### config.mk
export PLATFORM = asap7
export DESIGN_NAME = dmem_arbiter
export DESIGN_NICKNAME = d
export VERILOG_FILES = /design/src/rtl/mips_mem_pkg.sv /design/src/rtl/dmem_arb_prio.sv /design/src/rtl/dmem_arbiter.sv
export SDC_FILE = /design/constraint.sdc
export NUM_CORES = 1
export LEC_CHECK = 0
export CORE_MARGIN = 1
export CORE_UTILIZATION = 49
export CORNER = TC
export CTS_BUF_LIST = BUFx16f_ASAP7_75t_R
export CTS_CLUSTER_DIAMETER = 15
export DETAILED_ROUTE_END_ITERATION = 12
export DONT_BUFFER_PORTS = 1
export PLACE_DENSITY = 0.66
export SETUP_SLACK_MARGIN = 10.0
export SLEW_MARGIN = 10
export SYNTH_ARGS = -nofsm -noshare
export SYNTH_HDL_FRONTEND = slang
export SYNTH_SLANG_ARGS = --single-unit
### constraint.sdc
# times in ps, capacitances in fF
create_clock -name clk -period 620 [get_ports clk]
set_input_delay 155 -clock clk [delete_from_list [all_inputs] [get_ports clk]]
set_output_delay 155 -clock clk [all_outputs]
set_load 0.5 [all_outputs]
### src/rtl/mips_mem_pkg.sv
// Shared definitions for the data-memory arbiter: FSM states, requester
// select encoding and the default word-address width.
package mips_mem_pkg;

  typedef enum logic [1:0] {
    IDLE   = 2'd0,
    ACCESS = 2'd1,
    RESP   = 2'd2
  } arb_state_e;

  localparam logic SEL_P = 1'b0;
  localparam logic SEL_L = 1'b1;

  localparam int DEFAULT_AW = 10;

endpackage

### src/rtl/dmem_arb_prio.sv
// Winner select for the data-memory arbiter: pipeline first, loader when it is
// the only requester or once the pipeline has used up its run allowance.
module dmem_arb_prio
  import mips_mem_pkg::*;
#(
  parameter int MAX_P_RUN = 4
) (
  input  logic       p_req,
  input  logic       l_req,
  input  logic [3:0] p_run_cnt,
  output logic       grant,
  output logic       sel
);

  logic starved;

  always_comb begin
    starved = (p_run_cnt == 4'(MAX_P_RUN));
    grant   = p_req | l_req;
    sel     = SEL_P;
    if (l_req && (!p_req || starved)) begin
      sel = SEL_L;
    end
  end

endmodule

### src/rtl/dmem_arbiter.sv
// Two-port arbiter in front of the single-port data memory: pipeline MEM stage
// versus loader, one access at a time through IDLE -> ACCESS -> RESP.
module dmem_arbiter
  import mips_mem_pkg::*;
#(
  parameter int WAIT_CYCLES = 0,
  parameter int MAX_P_RUN   = 4,
  parameter int AW          = DEFAULT_AW
) (
  input  logic          clk,
  input  logic          rst_n,
  input  logic          p_req,
  input  logic          p_we,
  input  logic [AW-1:0] p_addr,
  input  logic [31:0]   p_wdata,
  output logic          p_ack,
  output logic [31:0]   p_rdata,
  output logic          p_stall,
  input  logic          l_req,
  input  logic          l_we,
  input  logic [AW-1:0] l_addr,
  input  logic [31:0]   l_wdata,
  output logic          l_ack,
  output logic [31:0]   l_rdata,
  output logic          mem_en,
  output logic          mem_we,
  output logic [AW-1:0] mem_addr,
  output logic [31:0]   mem_wdata,
  input  logic [31:0]   mem_rdata
);

  arb_state_e    state_q, state_d;
  logic [2:0]    wait_cnt_q, wait_cnt_d;
  logic [3:0]    p_run_cnt_q, p_run_cnt_d;
  logic          sel_q, sel_d;
  logic          mem_en_q, mem_en_d;
  logic          mem_we_q, mem_we_d;
  logic [AW-1:0] mem_addr_q, mem_addr_d;
  logic [31:0]   mem_wdata_q, mem_wdata_d;
  logic [31:0]   p_rdata_q, p_rdata_d;
  logic [31:0]   l_rdata_q, l_rdata_d;

  logic          arb_grant;
  logic          arb_sel;
  logic          in_resp;

  dmem_arb_prio #(
    .MAX_P_RUN(MAX_P_RUN)
  ) u_prio (
    .p_req    (p_req),
    .l_req    (l_req),
    .p_run_cnt(p_run_cnt_q),
    .grant    (arb_grant),
    .sel      (arb_sel)
  );

  always_comb begin
    state_d     = state_q;
    wait_cnt_d  = wait_cnt_q;
    p_run_cnt_d = p_run_cnt_q;
    sel_d       = sel_q;
    mem_en_d    = mem_en_q;
    mem_we_d    = mem_we_q;
    mem_addr_d  = mem_addr_q;
    mem_wdata_d = mem_wdata_q;
    p_rdata_d   = p_rdata_q;
    l_rdata_d   = l_rdata_q;

    unique case (state_q)
      IDLE: begin
        // The run count only matters while the loader is actually waiting.
        if (!l_req) begin
          p_run_cnt_d = '0;
        end
        if (arb_grant) begin
          sel_d      = arb_sel;
          mem_en_d   = 1'b1;
          wait_cnt_d = 3'(WAIT_CYCLES);
          state_d    = ACCESS;
          if (arb_sel == SEL_L) begin
            mem_we_d    = l_we;
            mem_addr_d  = l_addr;
            mem_wdata_d = l_wdata;
            p_run_cnt_d = '0;
          end else begin
            mem_we_d    = p_we;
            mem_addr_d  = p_addr;
            mem_wdata_d = p_wdata;
            if (l_req && (p_run_cnt_q != 4'(MAX_P_RUN))) begin
              p_run_cnt_d = p_run_cnt_q + 4'd1;
            end
          end
        end
      end
      ACCESS: begin
        if (wait_cnt_q != 3'd0) begin
          wait_cnt_d = wait_cnt_q - 3'd1;
        end else begin
          mem_en_d = 1'b0;
          mem_we_d = 1'b0;
          state_d  = RESP;
        end
      end
      RESP: begin
        if (sel_q == SEL_P) begin
          p_rdata_d = mem_rdata;
        end else begin
          l_rdata_d = mem_rdata;
        end
        state_d = IDLE;
      end
      default: begin
        state_d = IDLE;
      end
    endcase
  end

  always_ff @(posedge clk or negedge rst_n) begin
    if (!rst_n) begin
      state_q     <= IDLE;
      wait_cnt_q  <= '0;
      p_run_cnt_q <= '0;
      sel_q       <= SEL_P;
      mem_en_q    <= 1'b0;
      mem_we_q    <= 1'b0;
      mem_addr_q  <= '0;
      mem_wdata_q <= '0;
      p_rdata_q   <= '0;
      l_rdata_q   <= '0;
    end else begin
      state_q     <= state_d;
      wait_cnt_q  <= wait_cnt_d;
      p_run_cnt_q <= p_run_cnt_d;
      sel_q       <= sel_d;
      mem_en_q    <= mem_en_d;
      mem_we_q    <= mem_we_d;
      mem_addr_q  <= mem_addr_d;
      mem_wdata_q <= mem_wdata_d;
      p_rdata_q   <= p_rdata_d;
      l_rdata_q   <= l_rdata_d;
    end
  end

  // Read data passes straight through during the ack cycle, then holds.
  assign in_resp   = (state_q == RESP);
  assign p_ack     = in_resp && (sel_q == SEL_P);
  assign l_ack     = in_resp && (sel_q == SEL_L);
  assign p_rdata   = p_ack ? mem_rdata : p_rdata_q;
  assign l_rdata   = l_ack ? mem_rdata : l_rdata_q;
  assign p_stall   = p_req & ~p_ack;

  assign mem_en    = mem_en_q;
  assign mem_we    = mem_we_q;
  assign mem_addr  = mem_addr_q;
  assign mem_wdata = mem_wdata_q;

endmodule

==> results.toml, run 1 <==
[setup_path]
required_ps = 465
critPathKind = "register to output port"
startpoint = "state_q[1]"
worstPathMaxFanout = 40
crit_arrival_ps = 361
endpoint_kind = "output port"
r2r_cells = 4
rrSetupSlack_ps = 278
r2r_end = "mem_wdata[29]"
cp-endpoint = "l_rdata[8]"
critPathLaunchType = "register"
reg2reg_from = "state_q[1]"

[clocking]
clockBufferDepth = 2
cts_tree = "built"
cts-resized-gates = 0
cts_root_buf = "BUFx16f"
clkTransAtPathRegs_ps = 10
numCtsBuffers = 17
htree_levels = 4
cts_setup_buffers = 0
cts_sinks = 118
clock_latency_ps = 59
cts_hold_buf = 0

[placed_design]
io_buffer_count = 0
gp_congestion = 0.556
dp_slack_ps = 174
dpl.cell_count = 692
hpwlAfterDp_mm = 1.32

[sta]
relSlewSlack_pct = 11.3
fin_crit_sh_pct = 83.2
setup_tns_ps = 0
worst_pin_slew_ps = 284
hold_viol = 0
period_minus_slack_ps = 516
setup_viol = 0
finalWorstSetupSlack_ps = 104
fmaxAchievable_ghz = 1.94
slew_viol_final = 0
fin_skew_ps = 6.72
grt_setup_unrepaired = "false"

[grt]
grt_start_max_net_pins = 119
grt_overflow_total = 0
first_global_vias = 5214
grtUsageTotal_pct = 10.1
grt_pass1_wl_mm = 2.84

[drt]
ant_nets = 0
avgViaCountPerCell = 7.66
wl_per_cell_um = 2.56
first_pass_iters = 4
drc = 0
drt_wl_total_mm = 1.86
drtIter0Drc = 205
vias = 5562

[synth]
netlist_area_sq_um = 82.6
synth.distinct_cells = 30
synth_area_leaders = "DFFASRHQNx1, AO21x1, NOR2x1"
netlist.top_cell.by_area = "DFFASRHQNx1"
ys_warn_count = 1
synthCells = 522
synth.top_cell.area_share_pct = 54.2
ys_ff_latch = 118
ys_seq_area_share_pct = 54.2
postSynthAreaPerCell_sq_um = 0.158

[cells_and_area]
layout-drive-gt1-share_pct = 17.1
fill_cells = 848
final_net_count = 741
finish.utilization_pct = 57.0
synthToLayoutAreaGrowth_pct = 13.0
final_cells = 726
n_antenna_cell = 0

[die]
initial_utilization_pct = 50.4
fp.dieW_um = 15.0
dieArea_sq_um = 224
coreArea_sq_um = 164
fp-row-count = 47
die_h_um = 15.0
io_pins = 233

[power_and_ir_drop]
p_leak_nw = 57.2
power_density_mw_per_mm2 = 11500
irDropWorstVdd_uv = 3280

[outcome]
status = "finished clean"

[hold_path]
hold_path.class = "register to register"

[flow_run]
drv_cap = 0
==> state kept, by name, indices dropped and copies added (netlist names) <==
name / cells
l_rdata_q: 32
mem_addr: 10
mem_en: 1
mem_wdata: 32
mem_we: 1
p_rdata_q: 32
p_run_cnt_q: 4
sel_q: 1
state_q: 2
wait_cnt_q: 3
==> power breakdown <==
part | internal (mW) | switching, mW | leakage, nW
combinational | 0.164 | 0.197 | 27.7
clock | 0.193 | 0.105 | 9.57
sequential | 0.367 | 0.0452 | 19.9
total | 0.724 | 0.347 | 57.2
==> stage by stage <==
step	instance area [sq um]	hold slack [ps]	power (mW)
final	93.4	56.8	1.07
after global routing	93.4	57.8	1.11
after CTS	93.1	57.1	1.08
after detailed placement	86.7	57.3	0.778
after global placement	86.7	58.5	0.771
after floorplan	87.7	55.1	0.745
==> worst max-delay path: stages, from the launching register on <==
cell and delay, ps:
DFFASRHQNx1 80, INVx1 28, AND3x1 73, BUFx10 52
NOR2x1 19, AO21x1 28
==> synthesized netlist by cell type (all sizes together) <==
master / n
INV: 57
NAND2: 6
AND2: 4
AO32: 1
AO221: 44
OA21: 4
AND5: 1
AND3: 49
AO21: 67
NOR2: 66
OR4: 1
OR2: 1
AND4: 1
OA31: 1
NOR3: 1
OR3: 3
OAI22: 1
TIEHI: 1
NAND3: 1
DFFASRHQN: 118
OA211: 45
BUF: 47
OAI21: 2
==> layout make-up <==
class                      instances  area, sq um  area share [%]
clock buffer                      17         5.45            5.84
clock inverter                    15        0.933           0.999
inverter                          57         2.51            2.69
multi-input combinational        299         30.9            33.1
sequential                       118         44.7            47.9
tap                               94         2.74            2.94
tie                              118         5.16            5.53
timing repair buffer               8        0.933           0.999
==> logic make-up after synthesis <==
family                 synth area share [%]
other                                0.0530
AND/OR/NAND/NOR                        14.6
buffers and inverters                  8.37
flip-flops                             54.2
AO/OA/AOI/OAI                          22.8
==> per-layer routing <==
metal / part of all wire, % / global-route usage [%] / up-vias / wire length [um]
M5: 9.5 / 5.51 / 2 / 177
M2: 29 / 19.4 / 2978 / 545
M3: 45 / 18.8 / 502 / 832
M6: 0 / 0 / 0 / 0
M1: - / - / 1911 / -
M7: 0 / 0 / - / 0
M4: 16 / 6.36 / 169 / 300
==> cell usage in the layout (no fill, tap or decap), drive strengths merged, types with 2 or more instances in the layout <==
| master | synthesis | layout |
|---|---|---|
| AND2 | 4 | 4 |
| AND3 | 49 | 49 |
| AO21 | 67 | 67 |
| AO221 | 44 | 44 |
| BUF | 47 | 25 |
| DFFASRHQN | 118 | 118 |
| INV | 57 | 72 |
| NAND2 | 6 | 6 |
| NOR2 | 66 | 66 |
| OA21 | 4 | 4 |
| OA211 | 45 | 45 |
| OAI21 | 2 | 2 |
| OR3 | 3 | 3 |
| TIEHI | 1 | 118 |
==> worst min-delay path by stage <==
stage	startpoint	to	slack (ps)	cells after the start
3_3_place_gp	mem_en	mem_en	58	1
6_report	mem_en	mem_en	57	1
2_1_floorplan	mem_en	mem_en	55	1
4_1_cts	mem_en	mem_en	57	1
3_5_place_dp	mem_en	mem_en	57	1
5_1_grt	mem_en	mem_en	58	1
No activity file was read; power rests on OpenSTA's default activity.
==> inputs of run 2 (changes only) <==
Settings changed: ABC_AREA from default to 1, PLACE_DENSITY 0.66 to 0.69.
Clock period 620 ps to 430 ps, I/O delays scaled along.
==> run 2 against run 1 <==
  * Synthesized cell count is 6.1% higher
  * Flip-flop and latch count stayed put
  * Global-route usage is 0.88 points lower
==> results.toml, run 2 <==
[outcome]
status = "finished clean"

[sta]
fin_skew_ps = 5.84
period_minus_slack_ps = 407
setup_viol = 0
finalWorstSetupSlack_ps = 23.0
hold_viol = 0
fmaxAchievable_ghz = 2.46
grt_setup_unrepaired = "false"
fin_crit_sh_pct = 94.7
setup_tns_ps = 0
slew_viol_final = 0
worst_pin_slew_ps = 148
relSlewSlack_pct = 53.9

[die]
die_h_um = 15.1
io_pins = 233
fp.dieW_um = 15.1
dieArea_sq_um = 227
initial_utilization_pct = 49.6
fp-row-count = 48
coreArea_sq_um = 169

[synth]
synth.distinct_cells = 21
ys_warn_count = 1
synth-compound-area-share_pct = 20.9
yosysMostFrequentCell = "DFFASRHQNx1"
ys_top_cells_by_count = "DFFASRHQNx1, AOI21x1, NOR2x1"
synth_simple_gate_area_share_pct = 18.7
synth_xor_area_share_pct = 0.384
synthCells = 554
synth_fa_ha_area_share_pct = 0
ys_seq_area_share_pct = 53.5
ys_ff_latch = 118
async_flop_share_pct = 100
synth_area_leaders = "DFFASRHQNx1, AOI21x1, NOR2x1"
netlist_area_sq_um = 83.6
postSynthAreaPerCell_sq_um = 0.151
netlist.top_cell.by_area = "DFFASRHQNx1"
synthFlopType = "DFFASRHQNx1"
synth_comb_area_leader = "compound AO/OA/AOI/OAI gates"
synth.top_cell.area_share_pct = 53.5

[placed_design]
dp_slack_ps = 97.6
dpl.cell_count = 743
gp_congestion = 0.557
io_buffer_count = 0
hpwlAfterDp_mm = 1.30

[power_and_ir_drop]
power_switching_uw = 553
intPower_mw = 1.07
netSwitchingFraction_pct = 34.2
irDropWorstVdd_uv = 3880
power_density_mw_per_mm2 = 16800
p_leak_nw = 59.5
seq_power_share_pct = 38.0
power_frac_comb_pct = 34.7
pwr-share-clk_pct = 27.3
total_power_mw = 1.62

[cells_and_area]
final_cells = 775
finish.utilization_pct = 57.0
fill_cells = 822
multiInputGateArea_sq_um = 33.4
layout-drive-gt1-share_pct = 13.8
final_net_count = 788
synthToLayoutAreaGrowth_pct = 15.0
final_cell_mix = "DFFASRHQNx1, TIEHIx1, AOI21x1"
seqCellArea_sq_um = 44.7
n_antenna_cell = 0

[setup_path]
critPathKind = "register to output port"
crit_arrival_ps = 300
critPathLaunchType = "register"
endpoint_kind = "output port"
required_ps = 323
worstPathMaxFanout = 65

[clocking]
cts-resized-gates = 0
numCtsBuffers = 17
cts_setup_buffers = 0
cts_sinks = 118
cts_hold_buf = 0
cts_tree = "built"
htree_levels = 4
clock_latency_ps = 59
clockBufferDepth = 2
clkTransAtPathRegs_ps = 11
cts_root_buf = "BUFx16f"

[flow_run]
drv_cap = 0

[grt]
grt_pass1_wl_mm = 2.61
grt_start_max_net_pins = 119
first_global_vias = 5054
grt_overflow_total = 0
grtUsageTotal_pct = 9.18

[drt]
avgViaCountPerCell = 6.69
ant_nets = 0
first_pass_iters = 2
vias = 5187
drtIter0Drc = 114
drt_wl_total_mm = 1.68
wl_per_cell_um = 2.17
drc = 0

[hold_path]
hold_path.class = "primary input to async pin"
run 2: kinds of logic (layout without fill, tap and decap cells):
family / after synthesis / in the layout
AO/OA/AOI/OAI: 167 / 167
XOR/XNOR: 2 / 2
buffers and inverters: 89 / 97
flip-flops: 118 / 118
other: 1 / 118
AND/OR/NAND/NOR: 177 / 177
run 2: critical path, cell delays in order, from the launching register on:
cell and delay [ps]:
DFFASRHQNx1 58, INVx1 18, AND3x1 29, BUFx6f 42, NOR2x1 27, AO21x1 31
run 2: area by class of cell:
type	count	area share, %
Inverter	58	2.67
Sequential cell	118	46.5
Clock buffer	17	5.67
Multi-Input combinational cell	346	34.7
Tap cell	96	2.91
Clock inverter	15	1.15
Tie cell	118	5.37
Timing Repair Buffer	7	1.00
run 2: power by group through the flow:
stage                     logic [mW]  clock network (mW)  registers, mW
after floorplan                0.516                   0          0.609
after global placement         0.557                   0          0.619
after detailed placement       0.567                   0          0.619
after CTS                      0.568               0.447          0.615
after global routing           0.598               0.461          0.623
final                          0.562               0.443          0.614
run 2: through the flow:
stage | hold WS (ps) | instance area, sq um
floorplan | 53.5 | 88.7
global placement | 55.2 | 89.6
detailed placement | 58.6 | 89.6
CTS | 24.0 | 96.2
global route | 24.2 | 96.2
finish | 27.0 | 96.2
run 2: final timing paths:
kind                                     start            end  slack [ps]  cells past startpoint
max in group asynchronous                rst_n    mem_addr[0]         360                      0
worst max-delay path                state_q[1]    l_rdata[18]          23                      5
min in group clk                     p_addr[3]    mem_addr[3]          54                      2
worst min-delay path                     rst_n   p_rdata_q[8]          27                      0
worst max register to register  p_run_cnt_q[2]  mem_wdata[27]         118                      7
worst min register to register   wait_cnt_q[2]  wait_cnt_q[2]          59                      1
run 2: layer usage:
metal  routed length, um  GRT usage (%)
M2                   522           18.6
M3                   715           15.7
M4                   269           5.69
M5                   177           6.09
M6                     0              0
M7                     0              0
==> inputs of run 3 (changes only) <==
Settings changed: CTS_BUF_LIST BUFx16f_ASAP7_75t_R to BUFx8_ASAP7_75t_R.
==> run 3 against run 2 <==
  * Clock power decreased by 32%
  * Utilization decreased by 1.2 points
  * Final area decreased by 2.2%
  * Register-to-register slack about the same
  * Critical path depth unchanged
  * First-iteration DRC count increased by 14%
  * Total power decreased by 8.9%
  * Critical endpoint unchanged
==> results.toml, run 3 (synthesis gave the netlist of run 2 again) <==
[clocking]
numCtsBuffers = 17
cts_root_buf = "BUFx8"
htree_levels = 4
cts_tree = "built"
cts_sinks = 118
cts_setup_buffers = 0
clockBufferDepth = 2
clock_latency_ps = 62
clkTransAtPathRegs_ps = 15

[sta]
grt_setup_unrepaired = "false"
period_minus_slack_ps = 404
slew_viol_final = 0
hold_viol = 0
fmaxAchievable_ghz = 2.47
fin_skew_ps = 3.75
setup_viol = 0
setup_tns_ps = 0
finalWorstSetupSlack_ps = 25.6
fin_crit_sh_pct = 94.0
worst_pin_slew_ps = 132
relSlewSlack_pct = 58.8

[setup_path]
cpMaxStageDelayCell = "DFFASRHQNx1"
crit_chain = "INVx1, AND3x1, BUFx8, NOR2x1, AO21x1"
startpoint = "state_q[1]"
r2r_cells = 7
endpoint_kind = "output port"
worstPathMaxFanout = 65
critPathLaunchType = "register"
required_ps = 323
path_depth = 5
cp_top_family = "flip-flops"
reg2reg_from = "p_run_cnt_q[2]"
cp-endpoint = "l_rdata[18]"
slowest_delay_ps = 59
crit_arrival_ps = 297
r2r_end = "mem_wdata[14]"
crit_buf_inv = 2
rrSetupSlack_ps = 119
critPathKind = "register to output port"

[die]
coreArea_sq_um = 169
fp.dieW_um = 15.1
dieArea_sq_um = 227
fp-row-count = 48
die_h_um = 15.1
initial_utilization_pct = 49.6
io_pins = 233

[power_and_ir_drop]
seq_power_share_pct = 41.5
power_density_mw_per_mm2 = 15700
netSwitchingFraction_pct = 35.6
power_frac_comb_pct = 38.1
total_power_mw = 1.48
irDropWorstVdd_uv = 4200
pwr-share-clk_pct = 20.4
p_leak_nw = 55.5
power_switching_uw = 525
intPower_uw = 950

[grt]
grt_use_m4_pct = 5.71
grt_overflow_total = 0
first_global_vias = 5037
grt_pass1_wl_mm = 2.60
use_m3_pct = 15.6
m2_usage_pct = 18.6
grt_busiest_layer = "M2"
grtUsageTotal_pct = 9.14
grt_start_max_net_pins = 119

[placed_design]
dpl.cell_count = 743
gp_congestion = 0.557
io_buffer_count = 0
dp_slack_ps = 97.6
hpwlAfterDp_mm = 1.30

[cells_and_area]
n_antenna_cell = 0
layout-drive-gt1-share_pct = 13.8
final_cells = 775
final_cell_mix = "DFFASRHQNx1, TIEHIx1, AOI21x1"
synthToLayoutAreaGrowth_pct = 12.5
final_net_count = 788

[drt]
wl_per_cell_um = 2.17
drt_wl_total_mm = 1.69
vias = 5212
ant_nets = 0
avgViaCountPerCell = 6.73
first_pass_iters = 2
drtIter0Drc = 130
drc = 0

[outcome]
status = "finished clean"

[hold_path]
hold_path.class = "primary input to async pin"

[flow_run]
drv_cap = 0
-- run 3: final cells by class --
| type | count | area [sq um] |
|---|---|---|
| multi-input combinational | 346 | 33.4 |
| timing repair buffer | 7 | 0.991 |
| fill | 829 | 74.6 |
| clock buffer | 20 | 3.50 |
| inverter | 58 | 2.57 |
| sequential | 118 | 44.7 |
| clock inverter | 12 | 0.933 |
| tie | 118 | 5.16 |
| tap | 96 | 2.80 |
-- run 3: worst register-to-register path, stage by stage, from the launching register on --
cell         delay (ps)
DFFASRHQNx1          77
INVx1                22
NAND2x1              17
OAI21x1              20
NAND2x2              56
BUFx6f               55
AOI21x1              28
AOI21x1              17
-- run 3: per-layer routing --
metal	vias up	routed length (um)
M1	1863	-
M2	2764	519
M3	428	715
M4	157	275
M5	0	175
M6	0	0
M7	-	0
-- run 3: how the worst min path moves through the flow --
stage / from / to / slack, ps / cells after the start
6_report: rst_n / p_rdata_q[8] / 22 / 0
5_1_grt: rst_n / p_rdata_q[8] / 18 / 0
4_1_cts: rst_n / p_rdata_q[8] / 19 / 0
3_5_place_dp: wait_cnt_q[2] / wait_cnt_q[2] / 59 / 1
3_3_place_gp: wait_cnt_q[2] / wait_cnt_q[2] / 55 / 1
2_1_floorplan: wait_cnt_q[2] / wait_cnt_q[2] / 54 / 1
-- run 3: repair_timing --
action,CTS,global route
hold buffers,0,0
resized for setup,0,1
endpoints found under the hold margin,0,0
endpoints found under the setup margin,0,2
-- run 3: through the flow --
step	utilization (%)	cell area [sq um]	hold slack, ps
after floorplan	-	88.7	53.5
after global placement	53.1	89.6	55.2
after detailed placement	53.1	89.6	58.6
after CTS	55.8	94.1	18.9
after global routing	55.8	94.1	17.7
final	55.8	94.1	21.6
-- run 3: power groups by stage --
stage | Clock, mW | Sequential, mW | Combinational [mW]
6_report | 0.301 | 0.612 | 0.562
3_5_place_dp | 0 | 0.619 | 0.567
4_1_cts | 0.304 | 0.613 | 0.568
3_3_place_gp | 0 | 0.619 | 0.557
2_1_floorplan | 0 | 0.609 | 0.516
5_1_grt | 0.317 | 0.621 | 0.598
